Note: the PDK is modified. The flow below ran on ASAP7 with modified .lib files, in which the cells' delays, pin capacitances and power were randomly rescaled. The results are therefore not those of the original ASAP7. The other PDK files (.lef, .gds, wire RC) are unchanged.

**config.mk**
```make
export PLATFORM = asap7
export DESIGN_NAME = bcd_to_binary_seq
export DESIGN_NICKNAME = d
export VERILOG_FILES = /design/src/rtl/bcd_to_binary_seq.sv
export SDC_FILE = /design/constraint.sdc
export NUM_CORES = 1
export LEC_CHECK = 0
export BUFFER_PORTS_ARGS = -buffer_cell BUFx2_ASAP7_75t_R
export CORE_MARGIN = 1.5
export CORE_UTILIZATION = 55
export CORNER = TC
export DETAILED_ROUTE_END_ITERATION = 10
export PLACE_DENSITY = 0.78
export SLEW_MARGIN = 20
export SYNTH_ARGS = -nofsm -noshare
export SYNTH_HDL_FRONTEND = slang
export SYNTH_SLANG_ARGS = --single-unit
export TC_NLDM_LIB_FILES = /design/modified/asap7sc7p5t_AO_RVT_TT_nldm_211120.lib /design/modified/asap7sc7p5t_INVBUF_RVT_TT_nldm_220122.lib /design/modified/asap7sc7p5t_OA_RVT_TT_nldm_211120.lib /design/modified/asap7sc7p5t_SIMPLE_RVT_TT_nldm_211120.lib /design/modified/asap7sc7p5t_SEQ_RVT_TT_nldm_220123.lib
```
**constraint.sdc**
```tcl
# times in ps, capacitances in fF
create_clock -name clk -period 430 [get_ports clk]
set_clock_uncertainty 10 [all_clocks]
set_input_delay 21.5 -clock clk [delete_from_list [all_inputs] [get_ports clk]]
set_output_delay 21.5 -clock clk [all_outputs]
set_load 0.5 [all_outputs]
```
**src/rtl/bcd_to_binary_seq.sv**
```systemverilog
// rtl/bcd_to_binary_seq.sv - iterative packed-BCD to binary converter (reverse double-dabble)
module bcd_to_binary_seq #(
  parameter int numberOfDigits = 4,
  parameter int binWidth       = 14
) (
  input  logic                        clk,
  input  logic                        rst,
  input  logic                        ena,
  input  logic [4*numberOfDigits-1:0] bcdIn,
  input  logic                        inValid,
  output logic                        inReady,
  output logic [binWidth-1:0]         binOut,
  output logic                        digitErr,
  output logic                        outValid,
  input  logic                        outReady
);

  localparam int BcdW = 4 * numberOfDigits;
  localparam int CntW = $clog2(binWidth + 1);
  localparam logic [CntW-1:0] LastCount = CntW'(binWidth);

  typedef enum logic [1:0] {IDLE, CONVERT, DONE} state_t;

  state_t               state;
  state_t               state_next;
  logic [BcdW-1:0]      bcd_reg;
  logic [binWidth-1:0]  bin_reg;
  logic [CntW-1:0]      count;
  logic                 accept;
  logic                 digit_bad;
  logic [BcdW-1:0]      shifted_bcd;
  logic [BcdW-1:0]      adj_bcd;
  logic [binWidth-1:0]  shifted_bin;

  assign inReady  = (state == IDLE) && ena;
  assign accept   = inValid && inReady;
  assign outValid = (state == DONE);

  always_comb begin
    digit_bad = 1'b0;
    for (int d = 0; d < numberOfDigits; d++) begin
      if (bcdIn[4*d +: 4] > 4'd9) digit_bad = 1'b1;
    end
  end

  // One reverse-dabble step: shift right, then pull every digit that went >= 8 back by 3.
  always_comb begin
    shifted_bcd = {1'b0, bcd_reg[BcdW-1:1]};
    shifted_bin = {bcd_reg[0], bin_reg[binWidth-1:1]};
    adj_bcd     = shifted_bcd;
    for (int d = 0; d < numberOfDigits; d++) begin
      if (shifted_bcd[4*d +: 4] >= 4'd8) adj_bcd[4*d +: 4] = shifted_bcd[4*d +: 4] - 4'd3;
    end
  end

  always_comb begin
    state_next = state;
    case (state)
      IDLE:    if (accept) state_next = digit_bad ? DONE : CONVERT;
      CONVERT: if (count == LastCount) state_next = DONE;
      DONE:    if (outReady) state_next = IDLE;
      default: state_next = IDLE;
    endcase
  end

  always_ff @(posedge clk) begin
    if (rst) begin
      state    <= IDLE;
      bcd_reg  <= '0;
      bin_reg  <= '0;
      count    <= '0;
      binOut   <= '0;
      digitErr <= 1'b0;
    end else if (ena) begin
      state <= state_next;
      case (state)
        IDLE: begin
          if (accept) begin
            bcd_reg <= bcdIn;
            bin_reg <= '0;
            count   <= '0;
            if (digit_bad) begin
              binOut   <= '0;
              digitErr <= 1'b1;
            end
          end
        end
        CONVERT: begin
          if (count == LastCount) begin
            binOut   <= bin_reg;
            digitErr <= 1'b0;
          end else begin
            bcd_reg <= adj_bcd;
            bin_reg <= shifted_bin;
            count   <= count + 1'b1;
          end
        end
        default: ;
      endcase
    end
  end

endmodule

```
**asap7_excerpts/config.mk**
```make
# Excerpt of asap7/config.mk
# The design's config.mk overrides what is set with ?=.
export DONT_USE_CELLS          = *x1p*_ASAP7* *xp*_ASAP7*
export DONT_USE_CELLS          += SDF* ICG*
export IO_PLACER_H             ?= M4
export IO_PLACER_V             ?= M5
export MIN_ROUTING_LAYER       ?= M2
export MIN_CLK_ROUTING_LAYER   ?= M4
export MAX_ROUTING_LAYER       ?= M7
```
**asap7_excerpts/tech.lef**
```lef
# Excerpt of asap7/lef/asap7_tech_1x_201209.lef
LAYER M1
  TYPE ROUTING ;
  DIRECTION VERTICAL ;
  PITCH 0.036 ;
  WIDTH 0.018 ;
END M1
LAYER M2
  TYPE ROUTING ;
  DIRECTION HORIZONTAL ;
  WIDTH 0.018 ;
  PITCH 0.045 0.036 ;
END M2
LAYER M3
  TYPE ROUTING ;
  DIRECTION VERTICAL ;
  PITCH 0.036 ;
  WIDTH 0.018 ;
END M3
LAYER M4
  TYPE ROUTING ;
  DIRECTION HORIZONTAL ;
  PITCH 0.048 ;
  WIDTH 0.024 ;
END M4
LAYER M5
  TYPE ROUTING ;
  DIRECTION VERTICAL ;
  PITCH 0.048 ;
  WIDTH 0.024 ;
END M5
LAYER M6
  TYPE ROUTING ;
  DIRECTION HORIZONTAL ;
  PITCH 0.064 ;
  WIDTH 0.032 ;
END M6
LAYER M7
  TYPE ROUTING ;
  DIRECTION VERTICAL ;
  PITCH 0.064 ;
  WIDTH 0.032 ;
  TYPE ROUTING ;
  DIRECTION VERTICAL ;
END M7
# Excerpt of asap7/lef/asap7sc7p5t_28_R_1x_220121a.lef
SITE asap7sc7p5t
  CLASS CORE ;
  SIZE 0.054 BY 0.270 ;
END asap7sc7p5t
```
**asap7_excerpts/setRC.tcl**
```tcl
# Excerpt of asap7/setRC.tcl
# kohm/um and fF/um, for estimates until the routed wires are extracted.
set_layer_rc -layer M2 -resistance 4.62311E-02 -capacitance 1.84542E-01
set_layer_rc -layer M3 -resistance 3.63251E-02 -capacitance 1.53955E-01
set_layer_rc -layer M4 -resistance 2.03083E-02 -capacitance 1.89434E-01
set_layer_rc -layer M5 -resistance 1.93005E-02 -capacitance 1.71593E-01
set_layer_rc -layer M6 -resistance 1.18619E-02 -capacitance 1.76146E-01
set_layer_rc -layer M7 -resistance 1.25311E-02 -capacitance 1.47030E-01
set_wire_rc -signal -resistance 3.23151E-02 -capacitance 1.73323E-01
set_wire_rc -clock -resistance 5.13971E-02 -capacitance 1.44549E-01
```
**asap7_excerpts/modified/cells.lib**
```liberty
/* Modified .lib (not the original ASAP7 values) */
/* Excerpt of the modified library that the flow read. Cells: for some kinds of gate, the type with
   the most instances after synthesis of run 1. It also covers part of the worst setup path after
   synthesis of run 1. Delay tables are given for some arcs of that path, cut to the rows and
   columns near its slews and loads. Where several tables fit an arc's edges, the slowest sets its
   delay; tables that set no delay on this path are left out. Further tables are examples, with
   their first few index points only. All files have the units and conditions of the first.
   Everything else is left out. */
/* /design/modified/asap7sc7p5t_AO_RVT_TT_nldm_211120.lib (modified) */
library (asap7sc7p5t_AO_RVT_TT_nldm_211120) {
  delay_model : table_lookup;
  capacitive_load_unit (1,ff);
  leakage_power_unit : "1pW";
  time_unit : "1ps";
  voltage_unit : "1V";
  nom_voltage : 0.7;
  lu_table_template (delay_template_7x7_x1) {
    variable_1 : input_net_transition;
    variable_2 : total_output_net_capacitance;
  }
  power_lut_template (power_template_7x7_x1) {
    variable_1 : input_transition_time;
    variable_2 : total_output_net_capacitance;
  }
  cell (AO32x1_ASAP7_75t_R) {
    area : 0.11664;
    pin (Y) {
      direction : output;
      function : "(A1 * A2 * A3) + (B1 * B2)";
      timing () {
        related_pin : "B1";
        timing_sense : positive_unate;
        timing_type : combinational;
        when : "(A1 * A2 * !A3 * B2)";
        cell_rise (delay_template_7x7_x1) {
          index_1 ("20, 40, 80");
          index_2 ("0.72, 1.44, 2.88");
          values ( \
            "50.8617, 58.1196, 70.4874", \
            "61.1923, 68.5945, 81.0267", \
            "75.3818, 83.0452, 95.8246" \
          );
        }
      }
    }
    pin (A1) {
      direction : input;
      capacitance : 0.643071;
    }
    pin (A2) {
      direction : input;
      capacitance : 0.533596;
    }
    pin (A3) {
      direction : input;
      capacitance : 0.595619;
    }
    pin (B1) {
      direction : input;
      capacitance : 0.567105;
    }
    pin (B2) {
      direction : input;
      capacitance : 0.51345;
    }
  }
  cell (AOI21x1_ASAP7_75t_R) {
    area : 0.11664;
    leakage_power () {
      value : 107.915;
    }
    pin (Y) {
      direction : output;
      function : "(!A1 * !B) + (!A2 * !B)";
      internal_power () {
        related_pin : "B";
        when : "(!A1 * !A2)";
        rise_power (power_template_7x7_x1) {
          index_1 ("5, 10, 20");
          index_2 ("0.36, 0.72, 1.44");
          values ( \
            "0.337364, 0.342613, 0.349019", \
            "0.329723, 0.336252, 0.342158", \
            "0.329375, 0.329293, 0.331343" \
          );
        }
      }
    }
    pin (A1) {
      direction : input;
      capacitance : 1.42403;
    }
    pin (A2) {
      direction : input;
      capacitance : 1.23301;
    }
    pin (B) {
      direction : input;
      capacitance : 1.45199;
    }
  }
}
/* /design/modified/asap7sc7p5t_INVBUF_RVT_TT_nldm_220122.lib (modified) */
library (asap7sc7p5t_INVBUF_RVT_TT_nldm_211120) {
  lu_table_template (delay_template_7x7_x1) {
    variable_1 : input_net_transition;
    variable_2 : total_output_net_capacitance;
  }
  cell (BUFx2_ASAP7_75t_R) {
    area : 0.0729;
    leakage_power () {
      value : 95.4982;
    }
    pin (Y) {
      direction : output;
      function : "A";
    }
    pin (A) {
      direction : input;
      capacitance : 0.502222;
    }
  }
  cell (BUFx6f_ASAP7_75t_R) {
    area : 0.1458;
    pin (Y) {
      direction : output;
      function : "A";
      timing () {
        related_pin : "A";
        timing_sense : positive_unate;
        timing_type : combinational;
        cell_rise (delay_template_7x7_x1) {
          index_1 ("80, 160");
          index_2 ("5.76, 11.52");
          values ( \
            "49.1099, 55.3913", \
            "62.3546, 68.9558" \
          );
        }
      }
    }
    pin (A) {
      direction : input;
      capacitance : 1.1307;
    }
  }
  cell (INVx1_ASAP7_75t_R) {
    area : 0.04374;
    leakage_power () {
      value : 32.23;
    }
    pin (Y) {
      direction : output;
      function : "!A";
      timing () {
        related_pin : "A";
        timing_sense : negative_unate;
        timing_type : combinational;
        cell_fall (delay_template_7x7_x1) {
          index_1 ("40, 80");
          index_2 ("0.72, 1.44, 2.88");
          values ( \
            "15.6574, 21.0307, 29.0082", \
            "20.4819, 27.9871, 39.172" \
          );
        }
      }
    }
    pin (A) {
      direction : input;
      capacitance : 0.564134;
    }
  }
}
/* /design/modified/asap7sc7p5t_OA_RVT_TT_nldm_211120.lib (modified) */
library (asap7sc7p5t_OA_RVT_TT_nldm_211120) {
  lu_table_template (delay_template_7x7_x1) {
    variable_1 : input_net_transition;
    variable_2 : total_output_net_capacitance;
  }
  power_lut_template (power_template_7x7_x1) {
    variable_1 : input_transition_time;
    variable_2 : total_output_net_capacitance;
  }
  cell (OAI21x1_ASAP7_75t_R) {
    area : 0.11664;
    pin (Y) {
      direction : output;
      function : "(!A1 * !A2) + (!B)";
      timing () {
        related_pin : "A2";
        timing_sense : negative_unate;
        timing_type : combinational;
        cell_rise (delay_template_7x7_x1) {
          index_1 ("20, 40, 80");
          index_2 ("5.76, 11.52, 23.04");
          values ( \
            "55.5018, 91.7765, 164.552", \
            "64.2135, 100.788, 173.437", \
            "80.0403, 118.33, 190.981" \
          );
        }
      }
    }
    pin (A1) {
      direction : input;
      capacitance : 1.03453;
    }
    pin (A2) {
      direction : input;
      capacitance : 0.885822;
    }
    pin (B) {
      direction : input;
      capacitance : 1.16314;
    }
  }
  cell (OAI22x1_ASAP7_75t_R) {
    area : 0.1458;
    leakage_power () {
      value : 135.477;
    }
    pin (Y) {
      direction : output;
      function : "(!A1 * !A2) + (!B1 * !B2)";
      internal_power () {
        related_pin : "B2";
        when : "(!A1 * A2 * !B1)";
        rise_power (power_template_7x7_x1) {
          index_1 ("5, 10");
          index_2 ("0.72, 1.44");
          values ( \
            "0.54369, 0.544877", \
            "0.535083, 0.53529" \
          );
        }
      }
    }
    pin (A1) {
      direction : input;
      capacitance : 0.995351;
    }
    pin (A2) {
      direction : input;
      capacitance : 1.12363;
    }
    pin (B1) {
      direction : input;
      capacitance : 0.910236;
    }
    pin (B2) {
      direction : input;
      capacitance : 1.04326;
    }
  }
}
/* /design/modified/asap7sc7p5t_SIMPLE_RVT_TT_nldm_211120.lib (modified) */
library (asap7sc7p5t_SIMPLE_RVT_TT_nldm_211120) {
  lu_table_template (delay_template_7x7_x1) {
    variable_1 : input_net_transition;
    variable_2 : total_output_net_capacitance;
  }
  cell (AND2x2_ASAP7_75t_R) {
    area : 0.08748;
    leakage_power () {
      value : 71.8973;
    }
    pin (Y) {
      direction : output;
      function : "(A * B)";
      timing () {
        related_pin : "B";
        timing_sense : positive_unate;
        timing_type : combinational;
        cell_rise (delay_template_7x7_x1) {
          index_1 ("10, 20, 40, 80");
          index_2 ("1.44, 2.88, 5.76");
          values ( \
            "24.1983, 28.3445, 35.5556", \
            "27.7036, 31.8192, 39.0517", \
            "33.5634, 37.7797, 45.0954", \
            "41.3141, 45.5762, 52.948" \
          );
        }
      }
    }
    pin (A) {
      direction : input;
      capacitance : 0.65249;
    }
    pin (B) {
      direction : input;
      capacitance : 0.710535;
    }
  }
  cell (NAND2x1_ASAP7_75t_R) {
    area : 0.08748;
    leakage_power () {
      value : 67.5143;
    }
    pin (Y) {
      direction : output;
      function : "(!A) + (!B)";
      timing () {
        related_pin : "A";
        timing_sense : negative_unate;
        timing_type : combinational;
        cell_rise (delay_template_7x7_x1) {
          index_1 ("5, 10, 20");
          index_2 ("0.72, 1.44");
          values ( \
            "12.1412, 15.6093", \
            "14.1482, 17.7302", \
            "18.4283, 21.9428" \
          );
        }
      }
    }
    pin (A) {
      direction : input;
      capacitance : 1.25753;
    }
    pin (B) {
      direction : input;
      capacitance : 1.25772;
    }
  }
  cell (NOR2x1_ASAP7_75t_R) {
    area : 0.08748;
    leakage_power () {
      value : 54.9821;
    }
    pin (Y) {
      direction : output;
      function : "(!A * !B)";
      timing () {
        related_pin : "A";
        timing_sense : negative_unate;
        timing_type : combinational;
        cell_rise (delay_template_7x7_x1) {
          index_1 ("5, 10");
          index_2 ("0.72, 1.44, 2.88");
          values ( \
            "11.3953, 14.84, 21.6263", \
            "13.2414, 16.7134, 23.5349" \
          );
        }
      }
    }
    pin (A) {
      direction : input;
      capacitance : 1.09148;
    }
    pin (B) {
      direction : input;
      capacitance : 1.10873;
    }
  }
  cell (OR3x1_ASAP7_75t_R) {
    area : 0.08748;
    leakage_power () {
      value : 60.2598;
    }
    pin (Y) {
      direction : output;
      function : "(A) + (B) + (C)";
    }
    pin (A) {
      direction : input;
      capacitance : 0.544188;
    }
    pin (B) {
      direction : input;
      capacitance : 0.508817;
    }
    pin (C) {
      direction : input;
      capacitance : 0.50908;
    }
  }
  cell (OR4x1_ASAP7_75t_R) {
    area : 0.10206;
    pin (Y) {
      direction : output;
      function : "(A) + (B) + (C) + (D)";
      timing () {
        related_pin : "A";
        timing_sense : positive_unate;
        timing_type : combinational;
        cell_fall (delay_template_7x7_x1) {
          index_1 ("20, 40");
          index_2 ("0.72, 1.44");
          values ( \
            "41.152, 45.9649", \
            "47.9165, 52.6953" \
          );
        }
      }
    }
    pin (A) {
      direction : input;
      capacitance : 0.548481;
    }
    pin (B) {
      direction : input;
      capacitance : 0.507707;
    }
    pin (C) {
      direction : input;
      capacitance : 0.503955;
    }
    pin (D) {
      direction : input;
      capacitance : 0.521853;
    }
  }
  cell (XOR2x2_ASAP7_75t_R) {
    area : 0.16038;
    leakage_power () {
      value : 138.791;
    }
    pin (Y) {
      direction : output;
      function : "(A * !B) + (!A * B)";
      timing () {
        related_pin : "A";
        timing_sense : positive_unate;
        timing_type : combinational;
        when : "!B";
        cell_rise (delay_template_7x7_x1) {
          index_1 ("5, 10");
          index_2 ("1.44, 2.88, 5.76");
          values ( \
            "36.5078, 42.6993, 53.3106", \
            "38.4196, 44.6069, 55.218" \
          );
        }
      }
    }
    pin (A) {
      direction : input;
      capacitance : 1.05896;
    }
    pin (B) {
      direction : input;
      capacitance : 1.11784;
    }
  }
}
/* /design/modified/asap7sc7p5t_SEQ_RVT_TT_nldm_220123.lib (modified) */
library (asap7sc7p5t_SEQ_RVT_TT_nldm_220123) {
  lu_table_template (delay_template_7x7) {
    variable_1 : input_net_transition;
    variable_2 : total_output_net_capacitance;
  }
  power_lut_template (passive_power_template_7x1) {
    variable_1 : input_transition_time;
  }
  cell (DFFHQNx1_ASAP7_75t_R) {
    area : 0.2916;
    leakage_power () {
      value : 188.384;
    }
    pin (QN) {
      direction : output;
      function : "IQN";
      timing () {
        related_pin : "CLK";
        timing_sense : non_unate;
        timing_type : rising_edge;
        cell_rise (delay_template_7x7) {
          index_1 ("5, 10");
          index_2 ("0.72, 1.44, 2.88, 5.76");
          values ( \
            "62.3578, 68.8388, 79.3942, 97.0933", \
            "64.653, 71.1413, 81.699, 99.3957" \
          );
        }
      }
    }
    pin (CLK) {
      direction : input;
      capacitance : 0.555441;
      internal_power () {
        when : "(!D * !QN)";
        fall_power (passive_power_template_7x1) {
          index_1 ("5, 10, 20");
          values ( \
            "0.84354, 0.838495, 0.829824" \
          );
        }
      }
    }
    pin (D) {
      direction : input;
      capacitance : 0.653822;
    }
    ff (IQN,IQNN) {
      clocked_on : "CLK";
      next_state : "!D";
    }
  }
}
```
# results with the modified .lib
---- The excerpt's cells in the synthesized netlist of run 1 ----
cells by type
  library cell                   count  area of all instances (um^2)
  DFFHQNx1                       51     14.872
  INVx1                          34     1.487
  AOI21x1                        17     1.983
  OR3x1                          17     1.487
  BUFx2                          15     1.094
  OAI22x1                        14     2.041
  AND2x2                         13     1.137
  AO32x1                         7      0.816
  OAI21x1                        7      0.816
  NOR2x1                         7      0.612
  NAND2x1                        5      0.437
  XOR2x2                         4      0.642
  BUFx6f                         3      0.437
  OR4x1                          3      0.306
  types not in the excerpt (15)  66     7.407
  all cells                      263    35.575

---- Worst setup path after synthesis of run 1, arc by arc ----
OpenSTA, ideal clock, no wires.
launch
  path type ............................... reg-to-reg
  clock arrival at the launching flip-flop .. 0.0 ps
arcs
  library cell  arc      edges       input slew (ps)  output load (fF)  cell delay (ps)  arrival at the output (ps)
  DFFHQNx1      CLK->QN  rise->rise  0.0              2.15              71.7             71.7
  INVx1         A->Y     rise->fall  41.1             2.21              25.5             97.2
  OR4x1         A->Y     fall->fall  28.5             0.59              43.2             140.4
  BUFx3         A->Y     fall->fall  15.8             7.06              40.2             180.7
  OAI21x1       A2->Y    fall->rise  29.3             6.51              64.3             244.9
  BUFx6f        A->Y     rise->rise  104.2            5.77              53.1             298.0
  AO32x1        B1->Y    rise->rise  22.7             0.71              52.2             350.2
  AND2x2        B->Y     rise->rise  25.8             0.65              27.1             377.3
at the end point
  data arrival time ....................... 377.3 ps
  required time ........................... 393.2 ps
  slack ................................... 15.9 ps

# results with the modified .lib
==> reports/qor.txt, run 1 <==
Overall Global Routing Usage: 6.53%
wl on M2: 248 µm
count of input and output buffers: 37
total gr overflow: 0
WL M4: 72 µm
worst skew pair latency: 95 ps
final critical-path share of the clock period: 97.0%
Avg WL per Cell: 1.69 µm
Peak VDD IR: 0.00248 V
synthesized instance count: 263
layout cell share with drive strength beyond 1: 44.4%
critical path's top delay family: buffers and inverters
vias in the first global route: 2,379
synthesized area: 35.6 µm²
WP data required: 507 ps
WP data arrival: 494 ps
Setup crit end: bcd_reg[9]
growth of design area from synthesis to finish: 21.0%
TritonCTS Buffers: 5
Worst Setup Path Type: reg -> reg
Final HPWL DP: 470 µm
core area: 62.6 µm²
CP max stage cell: DFFHQNx1
max incr delay on CP: 100 ps
Ys Warns: 1
fin crit period: 417 ps
drt pass-1 iters: 4
Worst R2R Path Depth: 7
setup slack, reg-to-reg: 13 ps
IO Count: 38
fin. max-slew vios: 0
CTS tree: done
first-pass GRT wire length: 1070 µm
1st-iter DRT viols: 73
setup ws final: 12.7 ps
Critical Path Start: count[0]
share of the yosys chip area belonging to registers: 41.8%
Tot Pwr: 0.353 mW
cell leakage power: 27.9 nW
worst slack, placed: 3.81 ps
Distinct cells, synth: 29
CTS Buffer Depth: 2
ys async rst share: 0%
startpoint types: flip-flop
Fill cells: 313
crit-path cells: INVx1 -> OR4x2 -> OAI21x1 -> BUFx4f -> AOI22x1 -> AOI21x1 -> BUFx2
CP endpoint kind: flip-flop
via count: 2,544
max FFs per register: 16
Buf/Inv on CP: 3
Initial Util: 56.8%
Critical Path Fanout Max: 11
largest net degree at the start of global routing: 19
status: complete, no violations
endpoints failing setup: 0
HP Class: in -> reg
final WL: 656 µm
Seq cells post-synth: 51
Hold Crit Start: bcdIn[0]
Worst R2R Start: count[0]
max-capacitance violation count: 0
CTS Sinks: 51
RR Endpoint: bcd_reg[9]
setup TNS: 0 ps
Primary FF master, synth: DFFHQNx1
Final Hold Vio Count: 0
WP depth: 7
DRC viols: 0
Reg clk slew, reported paths: 90 ps
Diodes inserted: 0
NumNets Final: 351
Worst Max-Slew Pin Slew: 169 ps
Slew headroom: 47.1%
die width: 11.0 µm
die height: 11.0 µm
most frequent cells in the layout: BUFx2, DFFHQNx1, INVx1
WL M3: 316 µm
PD cells: 8190 nW/µm²
Placer Congestion: 0.517
FP Rows: 29
Max Fclk: 2400 MHz
Synth Area per Inst: 0.135 µm²
total number of H-tree levels: 2
commonest non-fill, non-tap cell in the layout: BUFx2
DR vias/cell: 6.54
die area: 122 µm²
Synthesized Nets: 284
clk root buf: BUFx2
DRT antenna net count: 0
-- routing by layer --
| metal | track usage [%] | up-vias | share of wire, % |
|---|---|---|---|
| M7 | 0 | - | 0 |
| M6 | 0 | 0 | 0 |
| M5 | 1.82 | 0 | 2.7 |
| M4 | 2.51 | 18 | 11 |
| M3 | 13.0 | 150 | 48 |
| M2 | 14.4 | 1335 | 38 |
| M1 | - | 1041 | - |
-- layout make-up --
cell class,count,area (µm²),share of cell area (%)
Timing Repair Buffer,83,6.36,14.8
Clock buffer,5,0.365,0.847
Tap cell,58,1.69,3.93
Sequential cell,51,14.9,34.6
Clock inverter,3,0.991,2.30
Multi-Input combinational cell,154,17.2,40.0
Inverter,35,1.56,3.62
-- worst register-to-register path, delay by kind of cell (launching register included) --
| family | cells | stage delay, ps |
|---|---|---|
| AND/OR/NAND/NOR | 1 | 71 |
| flip-flops | 1 | 100 |
| AO/OA/AOI/OAI | 3 | 111 |
| buffers and inverters | 3 | 119 |
-- cells by family after synthesis --
group                  Yosys count  share of synthesized area [%]
AND/OR/NAND/NOR                 69                           17.5
XOR/XNOR                         7                           3.16
flip-flops                      51                           41.8
buffers and inverters           58                           9.92
AO/OA/AOI/OAI                   78                           27.7
-- report_power, final --
part           switching, mW  internal, mW
sequential           0.00352         0.214
clock                 0.0585        0.0181
combinational         0.0287        0.0296
-- stage by stage --
stage | std cells | util [%] | instance area [µm²] | hold WS, ps
finish | 389 | 68.8 | 43.0 | 3.64
global route | 389 | 68.8 | 43.0 | 0.107
CTS | 382 | 67.8 | 42.4 | 0.460
detailed placement | 345 | 62.1 | 38.9 | 66.1
global placement | 345 | 62.1 | 38.9 | 66.9
floorplan | 263 | - | 35.6 | 37.5
-- synthesized netlist by cell type (all sizes together), types with 6 or more instances --
master	instances	area share [%]
AO222	6	3.0
AO32	7	2.3
OR2	13	3.2
DFFHQN	51	42
NOR2	7	1.7
OAI22	14	5.7
INV	35	4.4
AO21	6	1.5
AOI21	17	5.6
AND3	8	2.0
OA21	9	2.6
BUF	23	5.5
OR3	17	4.2
OAI21	7	2.3
AND2	13	3.2
-- how the worst min path moves through the flow --
stage	end	cells past startpoint
6_report	bcd_reg[0]	4
5_1_grt	bcd_reg[0]	4
4_1_cts	bcd_reg[3]	4
3_5_place_dp	binOut[0]	1
3_3_place_gp	binOut[2]	1
2_1_floorplan	bcd_reg[5]	2
-- timing repair --
action | in CTS | in global routing
setup buffers | 1 | 4
endpoints found under the setup margin | 12 | 6
hold buffers | 28 | 3
pin swaps | 1 | 1
endpoints found under the hold margin | 28 | 3
gates resized for setup | 1 | 2
Note: power is estimated with default switching activity, not from simulation.
==> run 2: changes to the inputs <==
Settings changed: CORE_UTILIZATION 55 to 52.
Clock period 430 ps to 350 ps, I/O delays scaled along.
# results with the modified .lib
==> run 2 against run 1 <==
  * The flow now finishes with violations (setup timing)
  * Routed wire length is 2.1% higher
  * Clock power increased by 10%
  * Sequential share of layout area decreased by 2.0 points
  * Critical path type unchanged
  * Via count up 1.1%
  * Non-clock buffer count up 22
  * Maximum frequency up 11%
  * Critical path depth did not move
  * Global-route usage is 0.23 points higher
  * Cell area rose by 6.1%
  * Die area is 4.2% higher
  * Combinational power increased by 48%
==> reports/qor.txt, run 2 (synthesis gave the netlist of run 1 again) <==
status: finished, violations left
failing checks: setup timing
Worst Setup Path Type: reg -> reg
growth of design area from synthesis to finish: 28.3%
Slew headroom: 75.0%
CP endpoint kind: flip-flop
final critical-path share of the clock period: 108%
Worst Max-Slew Pin Slew: 79.9 ps
Placer Congestion: 0.523
max-capacitance violation count: 0
core area: 66.5 µm²
CTS Buffer Depth: 2
layout cell share with drive strength beyond 1: 48.7%
Peak VDD IR: 0.00340 V
Worst R2R Start: state[0]
die height: 11.3 µm
NumNets Final: 373
Avg WL per Cell: 1.62 µm
post-route cell area: 45.7 µm²
largest net degree at the start of global routing: 18
1st-iter DRT viols: 73
Overall Global Routing Usage: 6.77%
startpoint types: flip-flop
Critical Path Fanout Max: 7
DRC viols: 0
fin. max-slew vios: 0
TritonCTS Buffers: 5
WP data arrival: 435 ps
Diodes inserted: 0
RR Endpoint: bin_reg[8]
max FFs per register: 16
DR vias/cell: 6.23
clk root buf: BUFx2
Final HPWL DP: 497 µm
die width: 11.3 µm
DRT antenna net count: 0
final WL: 670 µm
drt pass-1 iters: 4
CTS Sinks: 51
total number of H-tree levels: 2
commonest non-fill, non-tap cell in the layout: BUFx2
CTS tree: done
hold endpoint: bcd_reg[9]
Final Hold Vio Count: 0
setup slack, reg-to-reg: -26 ps
cell leakage power: 32.0 nW
setup ws final: -26.5 ps
Fill cells: 346
Tot Pwr: 0.437 mW
Max Fclk: 2660 MHz
IO Count: 38
endpoints failing setup: 49
Hold Crit Start: bcdIn[9]
RSZ-0062 raised after global routing: yes
Initial Util: 53.5%
multi-input logic area: 17.4 µm²
die area: 127 µm²
vias in the first global route: 2,476
most frequent cells in the layout: BUFx2, DFFHQNx1, INVx1
worst skew pair latency: 91 ps
via count: 2,573
Storage cell area: 14.9 µm²
placed inst area: 41.9 µm²
Critical Path Start: state[0]
PD cells: 9580 nW/µm²
WP data required: 409 ps
fin crit period: 376 ps
FP Rows: 30
Worst R2R Path Depth: 7
WHS: 5.95 ps
count of input and output buffers: 37
post-layout util: 68.7%
Reg clk slew, reported paths: 80 ps
HP Class: in -> reg
total gr overflow: 0
hold path cells: 5
first-pass GRT wire length: 1130 µm
run 2: power by group:
group | switching [mW] | internal (mW) | leakage, nW
Sequential | 0.00377 | 0.263 | 9.20
Clock | 0.0654 | 0.0190 | 0.446
Combinational | 0.0388 | 0.0477 | 22.3
Total | 0.108 | 0.329 | 32.0
run 2: worst max-delay path by stage:
stage	to	cells after the start	slack, ps
2_1_floorplan	bcd_reg[0]	8	-60
3_3_place_gp	bin_reg[13]	7	-12
3_5_place_dp	bcd_reg[5]	6	-14
4_1_cts	bcd_reg[7]	5	-27
5_1_grt	bcd_reg[5]	6	-34
6_report	bin_reg[8]	7	-26
run 2: timing repair:
item | in CTS | in global routing
hold buffers | 24 | 2
resized for setup | 9 | 8
gates cloned | 1 | 0
pin swaps | 9 | 6
setup buffers | 2 | 1
hold endpoints to repair | 30 | 2
endpoints found under the setup margin | 50 | 52
run 2: critical path, stage by stage (launching register included):
cell      delay [ps]
DFFHQNx1         103
INVx4             14
OA211x2           61
BUFx6f            36
OA21x2            38
BUFx6f            38
OR2x2             31
AOI21x1           22
run 2: layout make-up:
cell class | instances | share of cell area (%)
well taps | 60 | 3.83
clock inverters | 3 | 1.09
clock buffers | 5 | 0.798
flip-flops and latches | 51 | 32.6
repair buffers | 105 | 20.0
inverters | 35 | 3.55
multi-input cells | 154 | 38.2
run 2: per-stage QoR:
step                std cells  setup WS [ps]  TNS [ps]
finish                    413          -26.5     -1019
global route              413          -34.3     -1359
CTS                       410          -26.6     -1027
detailed placement        375          -14.3      -256
global placement          375          -12.1      -222
floorplan                 263          -60.2     -1382
run 2: per-layer routing:
metal  up-vias  wire length, µm  global-route usage [%]
M1        1085                -                       -
M2        1355              269                    15.2
M3         115              323                    13.6
M4          18               59                    2.63
M5           0               17                    1.39
M6           0                0                       0
M7           -                0                       0
